$ cat src/rtl/hazard_annunciator.sv
// Hazard annunciator: debounces the red/yellow/green hazard class, latches red alarms until
// acknowledged, blinks indicators for unacknowledged alarm and fault, and counts alarm entries.
module hazard_annunciator #(
    parameter int QUAL_CYCLES = 4,
    parameter int BLINK_HALF  = 8
) (
    input  logic       clk,
    input  logic       rst_n,
    input  logic       Ired,
    input  logic       Iyellow,
    input  logic       Igreen,
    input  logic       Iack,
    output logic       Oled_red,
    output logic       Oled_yellow,
    output logic       Oled_green,
    output logic       Obuzzer,
    output logic [2:0] Ostate,
    output logic [7:0] Oalarm_cnt
);

    localparam int QW = $clog2(QUAL_CYCLES + 1);
    localparam int BW = (BLINK_HALF > 1) ? $clog2(BLINK_HALF) : 1;
    localparam logic [QW-1:0] QMAX = QW'(QUAL_CYCLES);
    localparam logic [BW-1:0] BMAX = BW'(BLINK_HALF - 1);

    typedef enum logic [2:0] {
        SAFE    = 3'd0,
        CAUTION = 3'd1,
        ALARM   = 3'd2,
        ACKED   = 3'd3,
        FAULT   = 3'd4
    } state_t;

    typedef enum logic [1:0] {
        C_NONE   = 2'd0,
        C_GREEN  = 2'd1,
        C_YELLOW = 2'd2,
        C_RED    = 2'd3
    } cls_t;

    state_t          state_q, state_n;
    cls_t            cls, cand_q;
    logic [QW-1:0]   qcnt_q, qcnt_n;
    logic            fire;
    logic [BW-1:0]   bcnt_q, bcnt_n;
    logic            phase_q, phase_n;
    logic            entering_blink;

    // Highest-priority level wins when several are asserted.
    always_comb begin
        if (Ired)         cls = C_RED;
        else if (Iyellow) cls = C_YELLOW;
        else if (Igreen)  cls = C_GREEN;
        else              cls = C_NONE;
    end

    // NOTE: every variable written here gets a default first so no latch is inferred.
    always_comb begin
        qcnt_n = qcnt_q;
        if (cls != cand_q)       qcnt_n = QW'(1);
        else if (qcnt_q < QMAX)  qcnt_n = qcnt_q + QW'(1);
        // One event per stable run: only on the edge where the count reaches the target.
        fire = (qcnt_n == QMAX) && ((cls != cand_q) || (qcnt_q != QMAX));
    end

    always_comb begin
        state_n = state_q;
        case (state_q)
            SAFE: if (fire) begin
                if (cls == C_RED)         state_n = ALARM;
                else if (cls == C_YELLOW) state_n = CAUTION;
                else if (cls == C_NONE)   state_n = FAULT;
            end
            CAUTION: if (fire) begin
                if (cls == C_RED)        state_n = ALARM;
                else if (cls == C_GREEN) state_n = SAFE;
                else if (cls == C_NONE)  state_n = FAULT;
            end
            FAULT: if (fire) begin
                if (cls == C_RED)         state_n = ALARM;
                else if (cls == C_YELLOW) state_n = CAUTION;
                else if (cls == C_GREEN)  state_n = SAFE;
            end
            ALARM: if (Iack) state_n = ACKED;
            ACKED: if (fire) begin
                if (cls == C_GREEN)       state_n = SAFE;
                else if (cls == C_YELLOW) state_n = CAUTION;
                else if (cls == C_NONE)   state_n = FAULT;
            end
            default: state_n = SAFE;
        endcase
    end

    // Restart the blink on entry so the first lit half is a full period.
    always_comb begin
        entering_blink = (state_n != state_q) && ((state_n == ALARM) || (state_n == FAULT));
        bcnt_n  = bcnt_q + BW'(1);
        phase_n = phase_q;
        if (entering_blink) begin
            bcnt_n  = '0;
            phase_n = 1'b1;
        end else if (bcnt_q == BMAX) begin
            bcnt_n  = '0;
            phase_n = ~phase_q;
        end
    end

    // NOTE: sequential state uses non-blocking assignments so all registers update together.
    always_ff @(posedge clk or negedge rst_n) begin
        if (!rst_n) begin
            state_q     <= SAFE;
            cand_q      <= C_NONE;
            qcnt_q      <= '0;
            bcnt_q      <= '0;
            phase_q     <= 1'b1;
            Oalarm_cnt  <= 8'd0;
            Oled_red    <= 1'b0;
            Oled_yellow <= 1'b0;
            Oled_green  <= 1'b0;
            Obuzzer     <= 1'b0;
        end else begin
            state_q <= state_n;
            cand_q  <= cls;
            qcnt_q  <= qcnt_n;
            bcnt_q  <= bcnt_n;
            phase_q <= phase_n;
            if ((state_n == ALARM) && (state_q != ALARM) && (Oalarm_cnt != 8'hFF))
                Oalarm_cnt <= Oalarm_cnt + 8'd1;
            Oled_red    <= ((state_n == ALARM) && phase_n) || (state_n == ACKED);
            Oled_yellow <= (state_n == CAUTION) || ((state_n == FAULT) && phase_n);
            Oled_green  <= (state_n == SAFE);
            Obuzzer     <= (state_n == ALARM);
        end
    end

    assign Ostate = state_q;

endmodule

$ cat config.mk
export PLATFORM = asap7
export DESIGN_NAME = hazard_annunciator
export DESIGN_NICKNAME = d
export VERILOG_FILES = /design/src/rtl/hazard_annunciator.sv
export SDC_FILE = /design/constraint.sdc
export NUM_CORES = 1
export LEC_CHECK = 0
export BUFFER_PORTS_ARGS = -buffer_cell BUFx2_ASAP7_75t_R
export CAP_MARGIN = 15
export CORE_ASPECT_RATIO = 1.25
export CORE_UTILIZATION = 60
export CORNER = TC
export CTS_CLUSTER_DIAMETER = 8
export CTS_CLUSTER_SIZE = 30
export DETAILED_ROUTE_END_ITERATION = 7
export GPL_ROUTABILITY_DRIVEN = 0
export PLACE_DENSITY = 0.87
export SYNTH_ARGS = -nofsm -noshare
export SYNTH_HDL_FRONTEND = slang
export SYNTH_SLANG_ARGS = --single-unit
$ cat constraint.sdc
# times in ps, capacitances in fF
create_clock -name clk -period 543 [get_ports clk]
set_clock_uncertainty 20 [all_clocks]
set_input_delay 108.6 -clock clk [delete_from_list [all_inputs] [get_ports clk]]
set_output_delay 108.6 -clock clk [all_outputs]
set_load 2 [all_outputs]
==> summary.txt, run 1 <==
Outcome
  – Run status: finished, final reports clean

Global routing
  – GRT Util Overall: roughly 6.6%
  – Largest net degree at the start of global routing: 25
  – Global route overflow: 0
  – Vias in the first global route: approximately 1200
  – First-pass GRT wire length: between 500 and 600 um

Synthesis
  – Avg Cell Area, Syn: 0.1510 um2
  – Post-synth cell types: 33
  – Cells after synthesis: 126
  – Mapped Area: between 15 and 20 um2
  – Total number of yosys warnings: 1
  – #FFs+latches synth: 24
  – Seq/Total Area, Yosys: between 40% and 50%

Setup path
  – Crit path kind: flop to flop
  – Critical Path Fanout Max: 5
  – Startpoint types: flop
  – Slowest-stage cell, CP: DFFASRHQNx1
  – Worst EP arrival: about 350 ps
  – Data required, critical path: 554 ps
  – Max incr delay on CP: 77 ps
  – Endpoint class of the critical path: flop
  – Crit-path cells: XOR2x2 > AND3x4 > OA21x2 > OA211x2 > AND2x4 > AND4x2 > XNOR2x1

Cells and area
  – Fill count: 170
  – Core Util, Final: 74.20%
  – Layout cell share with drive strength beyond 1: a little under a third
  – Fin nets: 178
  – Ant diodes: 0
  – Layout area overhead: 20.31%
  – Commonest cells after routing, fill and taps aside: 24 x DFFASRHQNx1, 24 x TIEHIx1, 23 x INVx1, 23 x BUFx2, 7 x OR3x1

Route
  – Drt drc: 0
  – Initial drt markers: 46
  – M3 wire length: 158 um
  – Drt first pass iters: 2
  – Routed vias: ~1300
  – DR WL M4: 24 um
  – Via density: slightly below 6
  – Final wirelength: between 200 and 300 um
  – WL M2: between 90 and 100 um
  – Routed WL per cell: between 1 and 1.5 um
  – Final antenna-violating net count: 0

STA
  – Minimum clock period: 340.2 ps
  – RSZ-0062 raised after global routing: false
  – Final Hold Vio Count: 0
  – Setup_tns: 0 ps
  – Period utilization: 62.66%
  – Final setup fails: 0
  – Fmax: roughly 3 GHz
  – Max-slew violation count: 0
  – Worst slew pin tran: 102.7 ps
  – Max transition margin: approximately two thirds

Floorplanning
  – Row cnt: 23
  – Die X: between 7 and 8 um
  – Initial Util: 61.67%
  – Core area: 30.85 um2
  – Die Y: ~8.3 um
  – Ports: 21
  – Die area: around 58 um2

Power
  – Clock network fraction of total power: 14.8%
  – Switch share: a little over a third
  – Reg power frac: about 45%
  – Pint: between 0.09 and 0.1 mW
  – Leak pwr: about 17 nW
  – Comb pwr share: around 40%
  – VDD IR max: about 0.004 V
  – Net switching power: 0.05401 mW
  – Power Density: between 6000 and 7000 nW/um2

Worst hold path
  – Worst min path class: flop to flop

Clock tree
  – # resized after CTS: 0
  – Clock sinks: 24
  – Clock Latency Late Sink: roughly 50 ps
  – CTS root buf: BUFx2
  – Clock buffer depth: 2
  – H-tree depth: 1
  – CTS clk-pin slew, worst paths: a little over 40 ps
  – Hold_buf cts: 0
  – TritonCTS clock tree: built
  – Total CTS buffers: 3
  – Post-CTS setup buffer count: 0

Flow run
  – Max Cap Viol: 0

Placed design
  – Port-buffer cells: 20
  – Hpwl dp: about 240 um
-- path summary, 6_finish.rpt --
path,slack [ps],to,start,cells past startpoint
max,203,Oalarm_cnt[6],cand_q[0],7
max reg2reg,203,Oalarm_cnt[6],cand_q[0],7
min reg2reg,40,Oalarm_cnt[7],Oalarm_cnt[7],1
min in group asynchronous,46,bcnt_q[0],rst_n,1
max in group asynchronous,404,phase_q,rst_n,1
min,40,Oalarm_cnt[7],Oalarm_cnt[7],1
-- cells by family (layout without fill, tap and decap cells) --
logic type / Yosys count / after routing / share of synthesized area (%)
other cells: 1 / 24 / 0.2299
xor+xnor: 11 / 11 / 9.425
buf+inv: 26 / 48 / 6.820
compound gates: 20 / 20 / 11.72
flops: 24 / 24 / 47.82
simple gates: 44 / 44 / 23.98
-- flip-flops by register name, summed over array words and instances (netlist names) --
register / flops
qcnt_q: 3
cand_q: 2
Oalarm_cnt: 8
bcnt_q: 3
Oled_yellow: 1
Obuzzer: 1
Oled_red: 1
Ostate: 3
Oled_green: 1
phase_q: 1
-- per-stage QoR --
step	area, um2	std cells	power [mW]	setup WS, ps	hold slack (ps)
after floorplan	20.03	149	0.1202	177.4	36.48
after global placement	22.60	213	0.1286	154.1	39.59
after detailed placement	22.60	213	0.1299	151.3	41.68
after CTS	22.89	217	0.1512	203.4	39.95
after global routing	22.89	217	0.1561	196.5	41.72
final	22.89	217	0.1503	202.8	39.57
-- layer usage --
| metal | vias to the layer above | part of all wire [%] | global-route usage (%) |
|---|---|---|---|
| M7 | - | 0 | 0 |
| M6 | 0 | 0 | 0 |
| M5 | 0 | 4.5 | 2.531 |
| M4 | 15 | 8.3 | 1.993 |
| M3 | 62 | 54 | 14.53 |
| M2 | 701 | 32 | 13.21 |
| M1 | 476 | - | - |
-- synth_stat cells, drive strengths merged --
master	count	area (um2)
OA211	3	0.3499
DFFASRHQN	24	9.098
XOR2	3	0.4811
BUF	2	0.2333
OR2	1	0.1166
AO32	1	0.1166
AO21	4	0.3499
AND4	5	0.5395
AND2	6	0.5832
OR5	1	0.1166
OR4	1	0.1021
AND3	9	1.035
AOI21	4	0.4666
TIEHI	1	0.04374
OAI21	3	0.3499
OA21	3	0.3062
OR3	7	0.6124
AO22	1	0.1458
NOR3	2	0.3208
NAND2	6	0.5249
OAI22	1	0.1458
NOR2	5	0.4957
XNOR2	8	1.312
INV	24	1.064
AND5	1	0.1166
-- power by group through the flow --
stage / logic (mW) / registers [mW] / clock network (mW)
floorplan: 0.0520 / 0.0681 / 0
global placement: 0.0597 / 0.0689 / 0
detailed placement: 0.0606 / 0.0692 / 0
CTS: 0.0609 / 0.0674 / 0.0229
global route: 0.0637 / 0.0682 / 0.0242
finish: 0.0606 / 0.0673 / 0.0223
-- layout make-up --
cell class,instances,area (um2),area share [%]
multi-input cells,75,8.588,37.52
well taps,46,1.341,5.860
clock inverters,1,0.07290,0.3185
repair buffers,20,1.458,6.369
inverters,24,1.064,4.650
clock buffers,3,0.2187,0.9554
flip-flops and latches,24,9.098,39.75
tie cells,24,1.050,4.586
-- critical path: cells and delay by family (launching register included) --
kind,cells,cell delay (ps)
simple gates,3,91
flops,1,77
xor+xnor,2,66
compound gates,2,66
(Power assumes the default switching activity.)
==> run 2, diff against run 1 <==
ABC_AREA = 1   (was unset)
CORE_UTILIZATION = 53   (was 60)
PLACE_DENSITY = 0.81   (was 0.87)
clock period = 300 ps   (was 543 ps; I/O delays follow)
==> run 2 against run 1 <==
The flow now finishes with violations (setup timing). Worst setup slack lost 250 ps. Register-to-register slack worse by 250 ps. Worst hold slack worse by 26 ps. Non-clock buffer count rose by 64. Cell count is 58% higher. Largest cell class is now multi-input gates.
==> summary.txt, run 2 <==
Placed design
  – Worst slack, placed: -80.67 ps (-232.0 ps)
  – Port-buffer cells: 20 (unchanged)
  – Hpwl dp: 366 um (+53%)
  – Placed Cells: 333 (+56%)
  – DP Area: 32.72 um2 (+45%)

STA
  – RSZ-0062 raised after global routing: true
  – Minimum clock period: 351.1 ps (+10.90 ps)
  – Max-slew violation count: 0 (unchanged)
  – Fmax: 2.848 GHz (-3.1%)
  – Hold slack: 13.57 ps (-26.00 ps)
  – Period utilization: 117.0% (+54 points)
  – Worst slew pin tran: 111.1 ps (+8.416 ps)
  – Max transition margin: 65.29% (-2.6 points)
  – Final Hold Vio Count: 0 (unchanged)
  – Setup_tns: -664.1 ps (-664.1 ps)
  – Final setup fails: 18 (+18)
  – Final worst slack: -51.14 ps (-253.9 ps)

Floorplanning
  – Initial Util: 54.71% (-7.0 points)
  – Ports: 21 (unchanged)
  – Row cnt: 27 (+17%)
  – Core area: 43.30 um2 (+40%)
  – Die X: 7.980 um (+13%)
  – Die area: 75.61 um2 (+30%)
  – Die Y: 9.475 um (+14%)

Setup path
  – Startpoint types: flop
  – FF-to-FF path depth: 13 (+6)
  – Crit path kind: flop to flop
  – R2R Setup Slk: -51 ps (-254 ps)
  – Data required, critical path: 313 ps (-240 ps)
  – Endpoint class of the critical path: flop
  – Worst EP arrival: 365 ps (+14 ps)
  – RR Startpoint: qcnt_q[2]
  – Critical Path Fanout Max: 6 (+1)
  – End of the worst register-to-register path: bcnt_q[1]

Cells and area
  – Ant diodes: 0 (unchanged)
  – Layout area overhead: 42.46%
  – Layout cell share with drive strength beyond 1: 44.29% (+13 points)
  – Most common cell after layout, fill and taps aside: BUFx3
  – Fill count: 232 (+36%)
  – Core Util, Final: 77.95% (+3.7 points)
  – Final Non-Filler Cells: 343 (+58%)
  – Final instance area: 33.75 um2 (+47%)
  – Biggest register: Oalarm_cnt
  – Fin nets: 297 (+67%)
  – Largest register FFs: 8 (unchanged)
  – Commonest cells after routing, fill and taps aside: 58 x BUFx3, 34 x INVx1, 24 x DFFASRHQNx1, 24 x TIEHIx1, 24 x BUFx2

Route
  – Drt first pass iters: 2 (unchanged)
  – Via density: 5.394 (-6.7%)
  – Routed WL per cell: 1.259 um (-5.8%)
  – Final wirelength: 432 um (+49%)
  – Initial drt markers: 7 (-85%)
  – Drt drc: 0 (unchanged)
  – Routed vias: 1850 (+48%)
  – Final antenna-violating net count: 0 (unchanged)

Synthesis
  – Synth area leaders: DFFASRHQNx1 38%, AOI21x1 6.9%, INVx1 6.8%
  – Prevailing post-synth register cell: DFFASRHQNx1
  – Mapped Area: 23.69 um2 (+25%)
  – Area share of the largest cell type after synthesis: 38.40% (-9.4 points)
  – Total number of yosys warnings: 1 (unchanged)
  – Largest area contributor in the netlist: DFFASRHQNx1
  – Seq/Total Area, Yosys: 38.40% (-9.4 points)
  – Async S/R FF share, synth: 100.0% (unchanged)
  – Most frequent cell after synthesis: INVx1
  – Avg Cell Area, Syn: 0.1295 um2 (-14%)
  – Cells after synthesis: 183 (+45%)
  – Post-synth cell types: 33 (unchanged)
  – Synth top cells by count: 37 x INVx1, 24 x DFFASRHQNx1, 17 x NOR2x1, 14 x AOI21x1, 13 x NAND2x1
  – #FFs+latches synth: 24 (unchanged)

Clock tree
  – CTS root buf: BUFx2
  – H-tree depth: 1 (unchanged)
  – Clock sinks: 24 (unchanged)
  – Total CTS buffers: 3 (unchanged)
  – TritonCTS clock tree: built
  – Clock buffer depth: 2 (unchanged)
  – Clock Latency Late Sink: 49 ps (about the same)
  – CTS clk-pin slew, worst paths: 39 ps (-2 ps)

Global routing
  – GRT Util Overall: 7.571% (+0.95 points)
  – Vias in the first global route: 1806 (+52%)
  – First-pass GRT wire length: 740 um (+47%)
  – Global route overflow: 0 (unchanged)
  – Largest net degree at the start of global routing: 25 (unchanged)

Power
  – Clock network fraction of total power: 5.8% (-9.0 points)
  – Power Total: 0.6393 mW (+330%)
  – Power Density: 18940 nW/um2 (+190%)
  – Pint: 0.3713 mW (+290%)
  – Net switching power: 0.2680 mW (+400%)
  – Comb pwr share: 68.6% (+28 points)
  – Reg power frac: 25.6% (-19 points)
  – Leak pwr: 27.62 nW (+64%)
  – Switch share: 41.92% (+6.0 points)
  – VDD IR max: 0.003784 V (-3.9%)

Flow run
  – Max Cap Viol: 0 (unchanged)

Outcome
  – Failing checks: setup timing
  – Run status: complete, but fails checks

Worst hold path
  – Worst min path class: primary input to async pin
[run 2: worst max path at each step]
stage | slack (ps) | cells after the start | from | end
floorplan | -60 | 13 | qcnt_q[2] | Oalarm_cnt[4]
global placement | -77 | 15 | Iyellow | bcnt_q[1]
detailed placement | -81 | 15 | Iyellow | bcnt_q[2]
CTS | -53 | 13 | qcnt_q[2] | bcnt_q[1]
global route | -63 | 13 | qcnt_q[2] | bcnt_q[2]
finish | -51 | 13 | qcnt_q[2] | bcnt_q[1]
[run 2: routing by layer]
layer / track usage, % / vias to the layer above / wire [um]
M1: - / 756 / -
M2: 13.77 / 1014 / 151
M3: 18.61 / 69 / 243
M4: 1.713 / 11 / 28
M5: 2.146 / 0 / 8
M6: 0 / 0 / 0
M7: 0 / - / 0
[run 2: timing repair]
item / in CTS / in global routing
resized for setup: 3 / 4
pin swaps: 17 / 9
setup buffers: 3 / 3
hold buffers: 0 / 1
endpoints found under the setup margin: 17 / 18
endpoints found under the hold margin: 0 / 3
[run 2: power by group through the flow]
stage	Combinational, mW	Sequential (mW)	Clock, mW
after global routing	0.459	0.166	0.0402
final	0.439	0.163	0.0374
after global placement	0.422	0.166	0
after CTS	0.433	0.164	0.0376
after detailed placement	0.426	0.167	0
after floorplan	0.279	0.167	0
[run 2: logic make-up after synthesis]
family	share of synthesized area, %
buffers and inverters	9.969
AO/OA/AOI/OAI	18.71
other	0.1846
AND/OR/NAND/NOR	28.55
XOR/XNOR	4.185
flip-flops	38.40
[run 2: cell type report]
type	instances	area [um2]	area share [%]
multi-input combinational	112	12.44	36.85
clock buffer	3	0.2187	0.6479
tap	54	1.575	4.665
inverter	42	2.041	6.048
sequential	24	9.098	26.95
tie	24	1.050	3.110
timing repair buffer	84	7.334	21.73
[run 2: critical path, stage by stage (launching register included)]
cell,delay (ps)
DFFASRHQNx1,67
INVx1,16
NOR2x1,20
NAND2x2,20
OR4x1,42
INVx1,16
OAI21x1,14
NAND2x2,18
NOR2x2,12
BUFx3,20
AOI21x1,16
AOI21x1,19
INVx1,13
OA21x2,22
==> run 3, diff against run 2 <==
ABC_AREA = unset   (was 1)
CORE_UTILIZATION = 51   (was 53)
GPL_TIMING_DRIVEN = 0   (was unset)
PLACE_DENSITY = 0.79   (was 0.81)
==> run 3 against run 2 <==
First-iteration DRC count grew to 2.6 times the previous value. Via count decreased by 31%. The flow still finishes with violations (setup timing). Flip-flop and latch count unchanged. Clock power is 1% lower. Non-clock buffer count fell by 55. Worst setup slack gained 25 ps. Utilization is 9.4 points lower.
==> summary.txt, run 3 (synthesis gave the netlist of run 1 again) <==
Route
  – M3 wire length: 164 um (-33%)
  – Drt drc: 0 (unchanged)
  – Initial drt markers: 18 (+11)
  – DR WL M4: 23 um (-18%)
  – Final wirelength: 312 um (-28%)
  – Drt first pass iters: 2 (unchanged)
  – Final antenna-violating net count: 0 (unchanged)
  – WL M2: 112 um (-26%)
  – Routed WL per cell: 1.374 um (+9.1%)
  – Via density: 5.639 (+4.5%)
  – Routed vias: 1280 (-31%)

Cells and area
  – Commonest cells after routing, fill and taps aside: 24 x DFFASRHQNx1, 24 x TIEHIx1, 22 x INVx1, 22 x BUFx2, 8 x BUFx3
  – Fin nets: 187 (-37%)
  – Layout area overhead: 26.05%
  – Largest register FFs: 8 (unchanged)
  – Final Non-Filler Cells: 227 (-34%)
  – Fill count: 199 (-14%)
  – Ant diodes: 0 (unchanged)
  – Layout cell share with drive strength beyond 1: 36.31% (-8.0 points)
  – Biggest register: Oalarm_cnt

Floorplanning
  – Die Y: 8.829 um (-6.8%)
  – Die X: 7.463 um (-6.5%)
  – Row cnt: 24 (-11%)
  – Die area: 65.89 um2 (-13%)
  – Initial Util: 54.38% (-0.34 points)
  – Core area: 34.99 um2 (-19%)
  – Ports: 21 (unchanged)

Setup path
  – FF-to-FF path depth: 7 (-6)
  – CP startpoint: cand_q[0]
  – RR Startpoint: cand_q[0]
  – R2R Setup Slk: -26 ps (+25 ps)
  – Startpoint types: flop
  – Worst setup endpoint: Oalarm_cnt[6]
  – Data required, critical path: 314 ps (about the same)
  – Endpoint class of the critical path: flop
  – Worst EP arrival: 340 ps (-25 ps)
  – End of the worst register-to-register path: Oalarm_cnt[6]
  – Crit path kind: flop to flop
  – Critical Path Fanout Max: 5 (-1)

STA
  – Hold slack: 0.4580 ps (-13.12 ps)
  – Final worst slack: -26.40 ps (+24.74 ps)
  – Period utilization: 108.8% (-8.2 points)
  – Fmax: 3.064 GHz (+7.6%)
  – RSZ-0062 raised after global routing: true
  – Final Hold Vio Count: 0 (unchanged)
  – Worst slew pin tran: 105.6 ps (-5.456 ps)
  – Max-slew violation count: 0 (unchanged)
  – Max transition margin: 67.00% (+1.7 points)
  – Setup_tns: -258.7 ps (+405.3 ps)
  – Final setup fails: 15 (-3)
  – Minimum clock period: 326.4 ps (-24.74 ps)

Global routing
  – GRT Util Overall: 6.009% (-1.6 points)
  – Vias in the first global route: 1234 (-32%)
  – Global route overflow: 0 (unchanged)
  – First-pass GRT wire length: 524 um (-29%)
  – Largest net degree at the start of global routing: 25 (unchanged)

Placed design
  – Hpwl dp: 239.7 um (-35%)
  – Placed Cells: 216 (-35%)
  – Port-buffer cells: 19 (-5.0%)
  – Worst slack, placed: -45.78 ps (+34.89 ps)

Flow run
  – Max Cap Viol: 0 (unchanged)

Clock tree
  – Clock buffer depth: 2 (unchanged)
  – Clock Latency Late Sink: 48 ps (about the same)
  – Hold_buf cts: 0 (unchanged)
  – Total CTS buffers: 3 (unchanged)
  – Clock sinks: 24 (unchanged)
  – CTS root buf: BUFx2
  – TritonCTS clock tree: built
  – CTS clk-pin slew, worst paths: 39 ps (about the same)
  – H-tree depth: 1 (unchanged)

Outcome
  – Run status: complete, but fails checks
  – Failing checks: setup timing

Power
  – VDD IR max: 0.006554 V (+73%)
  – Leak pwr: 18.94 nW (-31%)
  – Power Density: 11620 nW/um2 (-39%)

Worst hold path
  – Worst min path class: primary input to async pin
[run 3: how the worst min path moves through the flow]
stage | slack [ps] | startpoint | cells past startpoint | endpoint
2_1_floorplan | 13 | rst_n | 0 | phase_q
3_3_place_gp | 39 | Oalarm_cnt[7] | 1 | Oalarm_cnt[7]
3_5_place_dp | 40 | Oalarm_cnt[7] | 1 | Oalarm_cnt[7]
4_1_cts | 1 | rst_n | 1 | cand_q[0]
5_1_grt | 0.4 | rst_n | 1 | Oled_yellow
6_report | 0.5 | rst_n | 1 | Oled_yellow
[run 3: power breakdown]
group	switching [mW]	internal (mW)
combinational	0.0562	0.0636
clock	0.0265	0.0105
sequential	0.0150	0.107
[run 3: repair_timing]
action,CTS,global route
setup endpoints to repair,14,17
gates cloned,0,0
resized for setup,1,2
pin swaps,5,2
setup buffers,6,3
[run 3: per-stage QoR]
| step | util [%] | cell area [um2] | total power [mW] |
|---|---|---|---|
| after floorplan | - | 20.14 | 0.2209 |
| after global placement | 65.50 | 22.92 | 0.2378 |
| after detailed placement | 65.50 | 22.92 | 0.2404 |
| after CTS | 67.58 | 23.65 | 0.2781 |
| after global routing | 68.54 | 23.98 | 0.2881 |
| final | 68.54 | 23.98 | 0.2787 |
[run 3: area by class of cell]
class / count / area (um2) / area share, %
multi-input cells: 75 / 8.763 / 36.53
plain buffers: 1 / 0.1458 / 0.6079
inverters: 24 / 1.079 / 4.498
clock buffers: 3 / 0.2187 / 0.9119
flip-flops and latches: 24 / 9.098 / 37.93
tie cells: 24 / 1.050 / 4.377
well taps: 48 / 1.400 / 5.836
repair buffers: 28 / 2.231 / 9.301
[run 3: layer usage]
layer | track usage [%] | vias up | share of wire [%]
M5 | 2.224 | 0 | 3.5
M1 | - | 492 | -
M3 | 13.06 | 66 | 53
M6 | 0 | 0 | 0
M2 | 12.34 | 711 | 36
M7 | 0 | - | 0
M4 | 1.473 | 11 | 7.4
[run 3: critical path: stages, from the launching register on]
cell,delay (ps)
DFFASRHQNx1,77
XOR2x2,42
AND3x4,29
OA21x2,28
OA211x2,34
AND2x4,21
AND4x2,37
XNOR2x1,22
